$ cat src/rtl/roba_operand_prep.sv
// Operand preparation for the RoBA approximate multiplier: finds each operand's
// leading one, rounds it to the nearest power of two (ties up) and hands
// A, B, Ar, Br and the rounded exponents to the multiplier through a
// two-stage valid/ready pipeline.
module roba_operand_prep #(
  parameter int unsigned A_BW = 32,
  parameter int unsigned B_BW = 32,
  parameter int unsigned KA_W = $clog2(A_BW + 1),
  parameter int unsigned KB_W = $clog2(B_BW + 1)
) (
  input  logic              clk,
  input  logic              rst,
  input  logic              in_valid,
  output logic              in_ready,
  input  logic [A_BW-1:0]   a_i,
  input  logic [B_BW-1:0]   b_i,
  output logic              out_valid,
  input  logic              out_ready,
  output logic [A_BW-1:0]   a_o,
  output logic [B_BW-1:0]   b_o,
  output logic [A_BW:0]     ar_o,
  output logic [B_BW:0]     br_o,
  output logic [KA_W-1:0]   ka_o,
  output logic [KB_W-1:0]   kb_o,
  output logic              zero_o
);

  // Stage 1 state: operands, leading-one index, round bit, zero flags
  logic              s1_valid_q;
  logic [A_BW-1:0]   s1_a_q;
  logic [B_BW-1:0]   s1_b_q;
  logic [KA_W-1:0]   s1_ka_q, s1_ka_d;
  logic [KB_W-1:0]   s1_kb_q, s1_kb_d;
  logic              s1_ra_q, s1_ra_d;
  logic              s1_rb_q, s1_rb_d;
  logic              s1_za_q, s1_zb_q;

  // Stage 2 (output) state
  logic              s2_valid_q;
  logic [A_BW-1:0]   s2_a_q;
  logic [B_BW-1:0]   s2_b_q;
  logic [A_BW:0]     s2_ar_q, s2_ar_d;
  logic [B_BW:0]     s2_br_q, s2_br_d;
  logic [KA_W-1:0]   s2_ka_q, s2_ka_d;
  logic [KB_W-1:0]   s2_kb_q, s2_kb_d;
  logic              s2_zero_q;

  logic              s1_adv;
  logic              s2_adv;
  logic [KA_W-1:0]   ea;
  logic [KB_W-1:0]   eb;

  // Pipeline advance: a stage moves when it is empty or its successor moves
  assign s2_adv   = !s2_valid_q || out_ready;
  assign s1_adv   = !s1_valid_q || s2_adv;
  assign in_ready = s1_adv;

  // Leading-one index and the bit just below it (the round bit)
  always_comb begin
    s1_ka_d = '0;
    s1_ra_d = 1'b0;
    s1_kb_d = '0;
    s1_rb_d = 1'b0;
    for (int unsigned i = 1; i < A_BW; i++) begin
      if (a_i[i]) begin
        s1_ka_d = KA_W'(i);
        s1_ra_d = a_i[i-1];
      end
    end
    for (int unsigned j = 1; j < B_BW; j++) begin
      if (b_i[j]) begin
        s1_kb_d = KB_W'(j);
        s1_rb_d = b_i[j-1];
      end
    end
  end

  // Rounded exponent and power-of-two value; a zero operand yields Ar=0, e=0
  always_comb begin
    ea      = s1_ka_q + KA_W'(s1_ra_q);
    eb      = s1_kb_q + KB_W'(s1_rb_q);
    s2_ar_d = s1_za_q ? '0 : ((A_BW+1)'(1) << ea);
    s2_br_d = s1_zb_q ? '0 : ((B_BW+1)'(1) << eb);
    s2_ka_d = s1_za_q ? '0 : ea;
    s2_kb_d = s1_zb_q ? '0 : eb;
  end

  // Stage 1 register: capture an accepted pair
  always_ff @(posedge clk) begin
    if (rst) begin
      s1_valid_q <= 1'b0;
      s1_a_q     <= '0;
      s1_b_q     <= '0;
      s1_ka_q    <= '0;
      s1_kb_q    <= '0;
      s1_ra_q    <= 1'b0;
      s1_rb_q    <= 1'b0;
      s1_za_q    <= 1'b0;
      s1_zb_q    <= 1'b0;
    end else if (s1_adv) begin
      s1_valid_q <= in_valid;
      if (in_valid) begin
        s1_a_q  <= a_i;
        s1_b_q  <= b_i;
        s1_ka_q <= s1_ka_d;
        s1_kb_q <= s1_kb_d;
        s1_ra_q <= s1_ra_d;
        s1_rb_q <= s1_rb_d;
        s1_za_q <= (a_i == '0);
        s1_zb_q <= (b_i == '0);
      end
    end
  end

  // Stage 2 register: output holding register, frozen under backpressure
  always_ff @(posedge clk) begin
    if (rst) begin
      s2_valid_q <= 1'b0;
      s2_a_q     <= '0;
      s2_b_q     <= '0;
      s2_ar_q    <= '0;
      s2_br_q    <= '0;
      s2_ka_q    <= '0;
      s2_kb_q    <= '0;
      s2_zero_q  <= 1'b0;
    end else if (s2_adv) begin
      s2_valid_q <= s1_valid_q;
      if (s1_valid_q) begin
        s2_a_q    <= s1_a_q;
        s2_b_q    <= s1_b_q;
        s2_ar_q   <= s2_ar_d;
        s2_br_q   <= s2_br_d;
        s2_ka_q   <= s2_ka_d;
        s2_kb_q   <= s2_kb_d;
        s2_zero_q <= s1_za_q || s1_zb_q;
      end
    end
  end

  assign out_valid = s2_valid_q;
  assign a_o       = s2_a_q;
  assign b_o       = s2_b_q;
  assign ar_o      = s2_ar_q;
  assign br_o      = s2_br_q;
  assign ka_o      = s2_ka_q;
  assign kb_o      = s2_kb_q;
  assign zero_o    = s2_zero_q;

endmodule

$ cat config.mk
export PLATFORM = ihp-sg13g2
export DESIGN_NAME = roba_operand_prep
export DESIGN_NICKNAME = d
export VERILOG_FILES = /design/src/rtl/roba_operand_prep.sv
export SDC_FILE = /design/constraint.sdc
export NUM_CORES = 1
export LEC_CHECK = 0
export BUFFER_PORTS_ARGS = -buffer_cell sg13g2_buf_4
export CORE_MARGIN = 20
export CORE_UTILIZATION = 55
export DETAILED_ROUTE_END_ITERATION = 10
export PLACE_DENSITY = 0.81
export SLEW_MARGIN = 5
export SYNTH_ARGS = -nofsm -noshare
export SYNTH_HDL_FRONTEND = slang
export SYNTH_SLANG_ARGS = --single-unit
$ cat constraint.sdc
create_clock -name clk -period 2.05 [get_ports clk]
set_clock_uncertainty 0.1 [all_clocks]
set_input_delay 0.41 -clock clk [delete_from_list [all_inputs] [get_ports clk]]
set_output_delay 0.41 -clock clk [all_outputs]
set_load 0.005 [all_outputs]
# After elaboration in Yosys (flattened, before gate mapping)
# Cells that the tools add are included.
word_totals:
  ff_bits: 225
  input_bits: 68
classes:
  n_reduce_logical: 9
  n_shift: 2
  mux: 128
  n_addsub: 2
ops:
  columns: ["op", "count"]
  rows:
  - ["$mux W6", 62]
  - ["$mux W33", 2]
  - ["$shl A1 B6 Y33 const A", 2]
  - ["$logic_not A32 Y1", 2]
  - ["$mux W1", 64]
  - ["$add A6 B1 Y6", 2]
  - ["$reduce_and A2 Y1", 2]
  - ["$logic_or A1 B1 Y1", 3]
  - ["$logic_not A1 Y1", 2]

# Depth between registers and ports, before layout
# Gate-level depths: netlist of run 1.
logic_depth:
  ltp_word: 31
  ltp_mapped: 8
  mapped_depth_nobuf: 6

# Least setup slack after synthesis of run 1
# Ideal clock, no wire load.
synth_path:
  path_kind: "input port to flip-flop"
  from: "input b_i[19]"
  to: "register s1_rb_q"
  path_stages: 7
  arrival_ns: 1.159
  setup_ns: 0.117
  slack_ns: 0.674
  path_cell_list: "buf_1 -> inv_1 -> mux2_1 -> a221oi_1 -> o21ai_1 -> a221oi_1 -> a21o_1"
synth_between:
  elab_chain_cells: 13
synth_rtl:
  columns: ["item", "line", "source"]
  rows:
  - ["start: declaration", "16", "input logic [B_BW-1:0] b_i,"]
  - ["$mux W1", "71", "if (b_i[j]) begin"]
  - ["$mux W1 (*) (12 in a row)", "71", null]
  - ["end signal: assignment", "108", "s1_rb_q <= s1_rb_d;"]
  - ["end: declaration", "35", "logic s1_rb_q, s1_rb_d;"]
# Mark *: on every way between the ends. The rest lies on a longest branch, timed or not.
# A chain may end at the register's enable or synchronous reset.

# Final worst setup path of run 1
layout_path:
  from: "register s1_valid_q"
  to: "register s1_a_q[28]"
layout_between:
  elab_chain_cells: 3
layout_rtl:
  columns: ["item", "line", "source"]
  rows:
  - ["start: declaration", "29", "logic s1_valid_q;"]
  - ["start signal: assignment", "101", "s1_valid_q <= in_valid;"]
  - ["$logic_not A1 Y1", "55", "assign s1_adv = !s1_valid_q || s2_adv;"]
  - ["$logic_or A1 B1 Y1", "55", null]
  - ["$reduce_and A2 Y1 (no source line)", null, null]
  - ["end signal: assignment", "103", "s1_a_q <= a_i;"]
  - ["end: declaration", "30", "logic [A_BW-1:0] s1_a_q;"]
# Every way passes these cells.

==> results.cfg, run 1 <==
[place]
place_congestion = 0.5348
io_buffers = 212
placed_cell_area_sq_um = 24190
hpwl_microns = 34120

[clocking]
cts_setup_buffers = 0
numCtsBuffers = 33
cts_hold_buf = 0
cts_root_buf = buf_8
tritoncts = done
clkTransAtPathRegs_ps = 30
cts-htree-levels = 2
cts_resized = 0
cts_buffer_depth = 3
clock_latency_ps = 300
clock-sinks = 221

[critical_path]
cp-start-kind = flip-flop
arrival_ps = 1870
rr_startpoint = s1_valid_q
cpPeakStageDelay_ps = 270
r2r-end = s1_a_q[28]
critical_path.endpoint = s1_a_q[28]
critical_path.endpoint_type = flip-flop
path_class = flip-flop to flip-flop
required_ps = 2120
crit_family = buffers and inverters
r2r_cells = 8
cp_max_fo = 8
reg2reg_setup_slack_ps = 250
slowest_stage = nand3b_1
crit_start = s1_valid_q
crit_cells = 8
cpMostUsedCell = buf_1
critical_path.cell_chain = nand3b_1 -> nand2_1 -> buf_2 -> buf_1 -> buf_1 -> buf_1 -> nand2_1 -> a21oi_1
path_buf_inv = 4

[status]
status = complete, no violations

[floorplan]
tap_cells = 0
die_w_microns = 229.2
die_y_microns = 229.2
die-area_sq_um = 52550
rows = 49
initial_utilization = 0.5637
core_area_sq_um = 34940
ios = 213

[cells_and_area]
final_area_sq_um = 25600
drive_gt1_frac = 0.1535
nets = 1789
final_common_cell = nand2_1
num-fill-cells = 1602
diodes = 0
layout_common_cells = 350 x nand2_1, 221 x dfrbpq_1, 221 x tiehi
syn_to_final_growth_pct = 29.98

[timing]
setup_violations = 0
period_minus_slack_ps = 1800
finalHoldViolCount = 0
min_period_over_period = 0.8780
timing.hold.ws_ps = 186.2
rsz0062_at_grt = false
slew_headroom = 0.8024
drv_fanout = 0
setup-tns-final_ps = 0
drv_slew = 0
fmax_ghz = 0.5556
worstMarginPinSlew_ps = 495.6

[drt]
route.metal4.wl_microns = 1103
wl_metal3_microns = 19350
drc = 0
post_drt_wl_per_cell_microns = 24.71
vias = 9558
first_iter_violations = 521
antenna_left = 0
viasPerCell = 5.557
wl_microns = 42510
wl_metal2_microns = 22060
first_pass_iters = 5

[synthesis]
avgSynthCellArea_sq_um = 15.56
synth_top_cell_area_share = 0.5497
synthCells = 1266
synth.area.top_cells = dfrbpq_1 55%, nand2_1 13%, a21oi_1 7.4%
ys_seq_area_frac = 0.5497
synth_top_area_cell = dfrbpq_1
synth_warnings = 1
synth_seq_cells = 221
synth_flop_cell = dfrbpq_1
synth_area_sq_um = 19700
synth_cell_types = 36

[global_routing]
grt.metal4_usage = 0
use_metal2 = 0.2659
grt-busiest-layer = Metal2
globalRouteTotalUtil = 0.1066
grt_overflow = 0
grt_first_pass_wirelength_microns = 66390
grt_max_degree = 9
first_global_vias = 9852
grt_use_metal3 = 0.1704
antenna_found_initial = 0

[pwr]
powerDensity_nw_per_um2 = 394.4
fin_total_pwr_mw = 10.10
power.leakage_nw = 749.8
ir_drop_v = 0.01004

[min_path]
hold_path_class = flip-flop to flip-flop

[flow_run]
drv_cap = 0
## power breakdown
group,total [mW],switching [mW],internal (mW)
registers,6.06,0.0612,6.00
clock network,3.37,1.19,2.19
logic,0.659,0.410,0.249
total,10.1,1.66,8.44
## Yosys cell counts (3+ instances only)
cell	number
dfrbpq_1	221
nand4_1	10
nor2b_1	14
nor4_1	16
or2_1	10
and3_2	4
nand3_1	30
and2_1	14
a21oi_1	161
a21o_1	11
and3_1	3
xnor2_1	12
nor2_1	62
nand2_1	350
buf_2	31
inv_1	34
o21ai_1	102
a221oi_1	13
buf_1	81
nor3_1	39
a22oi_1	7
or4_1	3
buf_4	5
nand3b_1	5
nand2b_1	13
## area by class of cell
class	count	area (sq um)	share of cell area
flip-flops and latches	221	10830	0.4229
multi-input cells	891	7704	0.3009
repair buffers	318	3861	0.1508
tie cells	221	1604	0.06265
clock buffers	34	1412	0.05514
inverters	35	192.3	0.007513
## cells by family (layout without fill, tap and decap cells)
kind of cell              after synthesis  in the layout  share of synthesized area
AOI/OAI and AO/OA                     294            294                     0.1417
muxes                                   1              1                  0.0009212
DFF                                   221            221                     0.5497
and+or+nand+nor                       582            582                     0.2382
xor gates and xnor gates               14             14                    0.01032
other                                   1            221                  0.0003685
buffers and inverters                 153            387                    0.05878
## worst min-delay path: cells and delay by family, from the launching register on
kind | cells | cell delay (ps)
AND/OR/NAND/NOR | 1 | 40
flip-flops | 1 | 180
AO/OA/AOI/OAI | 1 | 40
## per-stage QoR
step	std cells	setup WS [ps]	util
after floorplan	1486	674.3	-
after global placement	1681	269.5	0.6912
final	1720	250.2	0.7327
after CTS	1720	206.2	0.7327
after detailed placement	1686	-52.00	0.6923
after global routing	1720	68.71	0.7327
## per-layer routing
layer | part of all wire | up-vias
Metal4 | 0.026 | 0
Metal1 | - | 5071
Metal3 | 0.46 | 188
Metal5 | 0 | -
Metal2 | 0.52 | 4299
## worst min-delay path by stage
stage | start | cells past startpoint | to
5_1_grt | a_i[17] | 3 | s1_a_q[17]
3_5_place_dp | br_o[20] | 2 | br_o[20]
4_1_cts | b_i[0] | 3 | s1_b_q[0]
2_1_floorplan | br_o[20] | 2 | br_o[20]
3_3_place_gp | br_o[20] | 2 | br_o[20]
6_report | br_o[24] | 2 | br_o[24]
## registers in the layout (all words and copies together) (netlist names), 5 cells and up
register  count
a_o          32
ar_o         33
b_o          32
br_o         33
ka_o          5
kb_o          5
s1_a_q       32
s1_b_q       32
s1_ka_q       5
s1_kb_q       5
(Power assumes the default switching activity.)
==> inputs of run 2 (changes only) <==
- PLACE_DENSITY: 0.81 -> 0.79
- SKIP_CTS_REPAIR_TIMING: not set -> 1
==> results.cfg, run 2 (synthesis gave the netlist of run 1 again) <==
[status]
status = complete, no violations

[pwr]
powerDensity_nw_per_um2 = 395.5
internal_power_mw = 8.434
power.leakage_nw = 752.5
switching_share = 0.1646
p_clk_frac = 0.335
p_sw_mw = 1.663
combPwrFrac = 0.065
ir_drop_v = 0.008051
seqPwrFrac = 0.601
fin_total_pwr_mw = 10.10

[floorplan]
die_w_microns = 229.2
die_y_microns = 229.2
core_area_sq_um = 34940
tap_cells = 0
die-area_sq_um = 52550
rows = 49
initial_utilization = 0.5637
ios = 213

[drt]
wl_microns = 42810
antenna_left = 0
wl_metal3_microns = 19500
post_drt_wl_per_cell_microns = 25.04
wl_metal2_microns = 22120
viasPerCell = 5.594
route.metal4.wl_microns = 1183
vias = 9565
drc = 0
first_pass_iters = 5
first_iter_violations = 550

[global_routing]
first_global_vias = 9875
grt_overflow = 0
grt_first_pass_wirelength_microns = 66570
globalRouteTotalUtil = 0.1073
antenna_found_initial = 0
grt_max_degree = 9

[cells_and_area]
final_area_sq_um = 25530
multi_input_comb_area_sq_um = 7704
drive_gt1_frac = 0.1520
final_common_cell = nand2_1
layout.cells.non_filler = 1710
regArea_sq_um = 10830
layout_common_cells = 350 x nand2_1, 221 x dfrbpq_1, 221 x tiehi
num-fill-cells = 1612
syn_to_final_growth_pct = 29.65
nets = 1779
diodes = 0

[min_path]
hold_path_class = input pin to flip-flop

[timing]
period_minus_slack_ps = 1577
setup-tns-final_ps = 0
drv_slew = 0
worstMarginPinSlew_ps = 496.1
timing.hold.ws_ps = 174.0
drv_fanout = 0
min_period_over_period = 0.7695
setup_violations = 0
rsz0062_at_grt = false
slew_headroom = 0.8021
fmax_ghz = 0.6340
finalHoldViolCount = 0

[critical_path]
required_ps = 2120
path_class = flip-flop to flip-flop
cp-start-kind = flip-flop
reg2reg_setup_slack_ps = 470
cp_max_fo = 8
arrival_ps = 1640
critical_path.endpoint_type = flip-flop

[clocking]
cts_root_buf = buf_8
numCtsBuffers = 33
clock-sinks = 221
tritoncts = done
clkTransAtPathRegs_ps = 30
cts-htree-levels = 2
cts_buffer_depth = 3
clock_latency_ps = 300

[place]
place_congestion = 0.5337
placed_cell_area_sq_um = 24120
io_buffers = 212
place.detailed.instances = 1676
hpwl_microns = 34020

[flow_run]
drv_cap = 0
## run 2: cell types whose count changed in the layout (fill, tap and decap cells not counted)
cell   change
buf_8      +1
buf_1      -6
buf_2      -5
## run 2: final cells by class
cell class	count	area share
clock buffer	34	0.05528
inverter	35	0.007532
multi-input combinational	891	0.3017
sequential	221	0.4240
tie	221	0.06282
timing repair buffer	308	0.1487
## run 2: critical path, cell delays in order, from the launching register on
cell and delay, ps:
dfrbpq_1 220, nand3b_1 260, nand2_1 240, buf_1 230, buf_1 200, nand2_1 90
a21oi_1 100
## run 2: worst paths after layout
| kind | startpoint | endpoint | cells past startpoint |
|---|---|---|---|
| setup / recovery | out_valid | s1_a_q[29] | 6 |
| hold / removal | rst | kb_o[0] | 2 |
| setup reg to reg | out_valid | s1_a_q[29] | 6 |
| hold reg to reg | br_o[26] | br_o[26] | 2 |
## run 2: per-layer routing
layer   global-route usage  vias to the layer above  part of all wire
Metal1                   -                     5060                 -
Metal2              0.2663                     4300              0.52
Metal3              0.1719                      205              0.46
Metal4            0.001008                        0             0.028
Metal5                   0                        -                 0
## run 2: power by group through the flow
stage / Clock, mW / Sequential [mW] / Combinational [mW]
2_1_floorplan: 0 / 6.08 / 0.407
3_3_place_gp: 0 / 6.11 / 0.627
3_5_place_dp: 0 / 6.11 / 0.638
4_1_cts: 3.41 / 6.07 / 0.642
5_1_grt: 3.55 / 6.07 / 0.731
6_report: 3.38 / 6.07 / 0.653
## run 2: per-stage QoR
step                      utilization  setup WS, ps
after floorplan                     -         674.3
after global placement         0.6904         314.5
after detailed placement       0.6904         271.2
after CTS                      0.7308         497.1
after global routing           0.7308         326.7
final                          0.7308         472.6
==> inputs of run 3 (changes only) <==
- ABC_AREA: not set -> 1
- CORE_UTILIZATION: 55 -> 50
- PLACE_DENSITY: 0.79 -> 0.76
- clock period: 2.05 -> 1.4 ns (I/O delays scaled with it)
==> results.cfg, run 3 <==
[drt]
drc = 0
top_layer = Metal4
post_drt_wl_per_cell_microns = 24.48
vias = 9916
first_pass_iters = 4
viasPerCell = 5.416
wl_metal3_microns = 18670
antenna_left = 0
wl_microns = 44820
route.metal4.wl_microns = 1556
wl_metal2_microns = 24600
first_iter_violations = 517

[min_path]
hold_path_class = input pin to flip-flop

[cells_and_area]
final_common_cell = tiehi
syn_to_final_growth_pct = 42.99
num-fill-cells = 1647
nets = 1900
diodes = 0
drive_gt1_frac = 0.2316
final_area_sq_um = 27280
layout_common_cells = 221 x tiehi, 220 x dfrbpq_1, 212 x buf_4

[status]
failed_checks = negative setup slack
status = finished, violations left

[clocking]
clkTransAtPathRegs_ps = 30
cts-htree-levels = 2
cts_root_buf = buf_8
numCtsBuffers = 33
clock-sinks = 221
tritoncts = done
clock_latency_ps = 300
cts_buffer_depth = 3

[timing]
worstMarginPinSlew_ps = 261.1
drv_fanout = 0
setup_violations = 6
period_minus_slack_ps = 1672
drv_slew = 0
slew_headroom = 0.8959
fmax_ghz = 0.5981
finalHoldViolCount = 0
rsz0062_at_grt = true
min_period_over_period = 1.194
fin_ws_ps = -271.9

[synthesis]
avgSynthCellArea_sq_um = 16.00
synth_seq_cells = 221
ys_seq_area_frac = 0.5674
synth_commonest_cells = 221 x dfrbpq_1, 163 x a21oi_1, 161 x o21ai_1, 135 x inv_1, 127 x nor2_1
yosysMostFrequentCell = dfrbpq_1
synth_warnings = 1
synth_cell_types = 29
synthCells = 1193
synth_top_cell_area_share = 0.5674
synth.area.top_cells = dfrbpq_1 57%, a21oi_1 7.8%, o21ai_1 7.7%
synth_flop_cell = dfrbpq_1
synth_area_sq_um = 19080
synth_top_area_cell = dfrbpq_1

[floorplan]
rows = 50
ios = 213
die_y_microns = 235.4
die_w_microns = 235.4
initial_utilization = 0.5181
die-area_sq_um = 55390
core_area_sq_um = 36830
tap_cells = 0

[global_routing]
antenna_found_initial = 0
grt_first_pass_wirelength_microns = 67270
grt_overflow = 0
grt_max_degree = 9
first_global_vias = 10023
globalRouteTotalUtil = 0.1028

[flow_run]
drv_cap = 0

[place]
place_congestion = 0.5381
io_buffers = 212
hpwl_microns = 35730
dp_slack_ps = -487.2
placed_cell_area_sq_um = 25290

[pwr]
ir_drop_v = 0.01283
power.leakage_nw = 804.1
powerDensity_nw_per_um2 = 565.9

[critical_path]
critical_path.endpoint_type = flip-flop
cpMostUsedCell = nand2_2
path_class = input pin to flip-flop
required_ps = 1480
cp-start-kind = input pin
cp_max_fo = 2
reg2reg_setup_slack_ps = 50
slowest_stage = o21ai_1
cpPeakStageDelay_ps = 110
arrival_ps = 1750
## run 3: final timing paths
kind                   start    endpoint  cells after the start
setup reg to reg  s1_ka_q[0]    ar_o[30]                      8
hold / removal       a_i[23]  s1_a_q[23]                      3
setup / recovery      a_i[0]     s1_ra_q                     29
hold reg to reg    s1_b_q[0]      b_o[0]                      2
## run 3: stage by stage
stage	utilization	total power [mW]	TNS (ps)	hold slack, ps	instances
2_1_floorplan	-	9.701	-570.1	169.2	1413
3_3_place_gp	0.6861	10.38	-2745	174.8	1785
3_5_place_dp	0.6867	10.42	-5000	181.0	1788
4_1_cts	0.7250	15.38	-1036	59.95	1822
5_1_grt	0.7408	15.86	-1523	76.05	1831
6_report	0.7408	15.44	-768.9	82.24	1831
## run 3: cells by family after synthesis
kind of cell | synth area share
flops | 0.5674
other cells | 0.0003804
xor+xnor | 0.003043
compound gates | 0.2025
simple gates | 0.1508
buf+inv | 0.07579
## run 3: power by group
group	internal (mW)	switching, mW	total [mW]
Sequential	8.91	0.114	9.03
Combinational	0.633	0.799	1.43
Clock	3.20	1.78	4.98
## run 3: layout make-up
type                    instances  area, sq um  area share
repair buffers                465         5543      0.2032
tie cells                     221         1604     0.05878
inverters                     145        858.2     0.03145
flip-flops and latches        221        10830      0.3969
clock buffers                  34         1412     0.05174
multi-input cells             745         7040      0.2580
## run 3: critical path, delay by kind of cell
family | cells | cell delay [ps]
and+or+nand+nor | 23 | 930
AOI/OAI and AO/OA | 4 | 390
buffers and inverters | 2 | 100
## run 3: routing by layer
metal	track usage	vias to the layer above
Metal3	0.1543	213
Metal2	0.2663	4422
Metal4	0.003325	0
Metal5	0	-
Metal1	-	5281
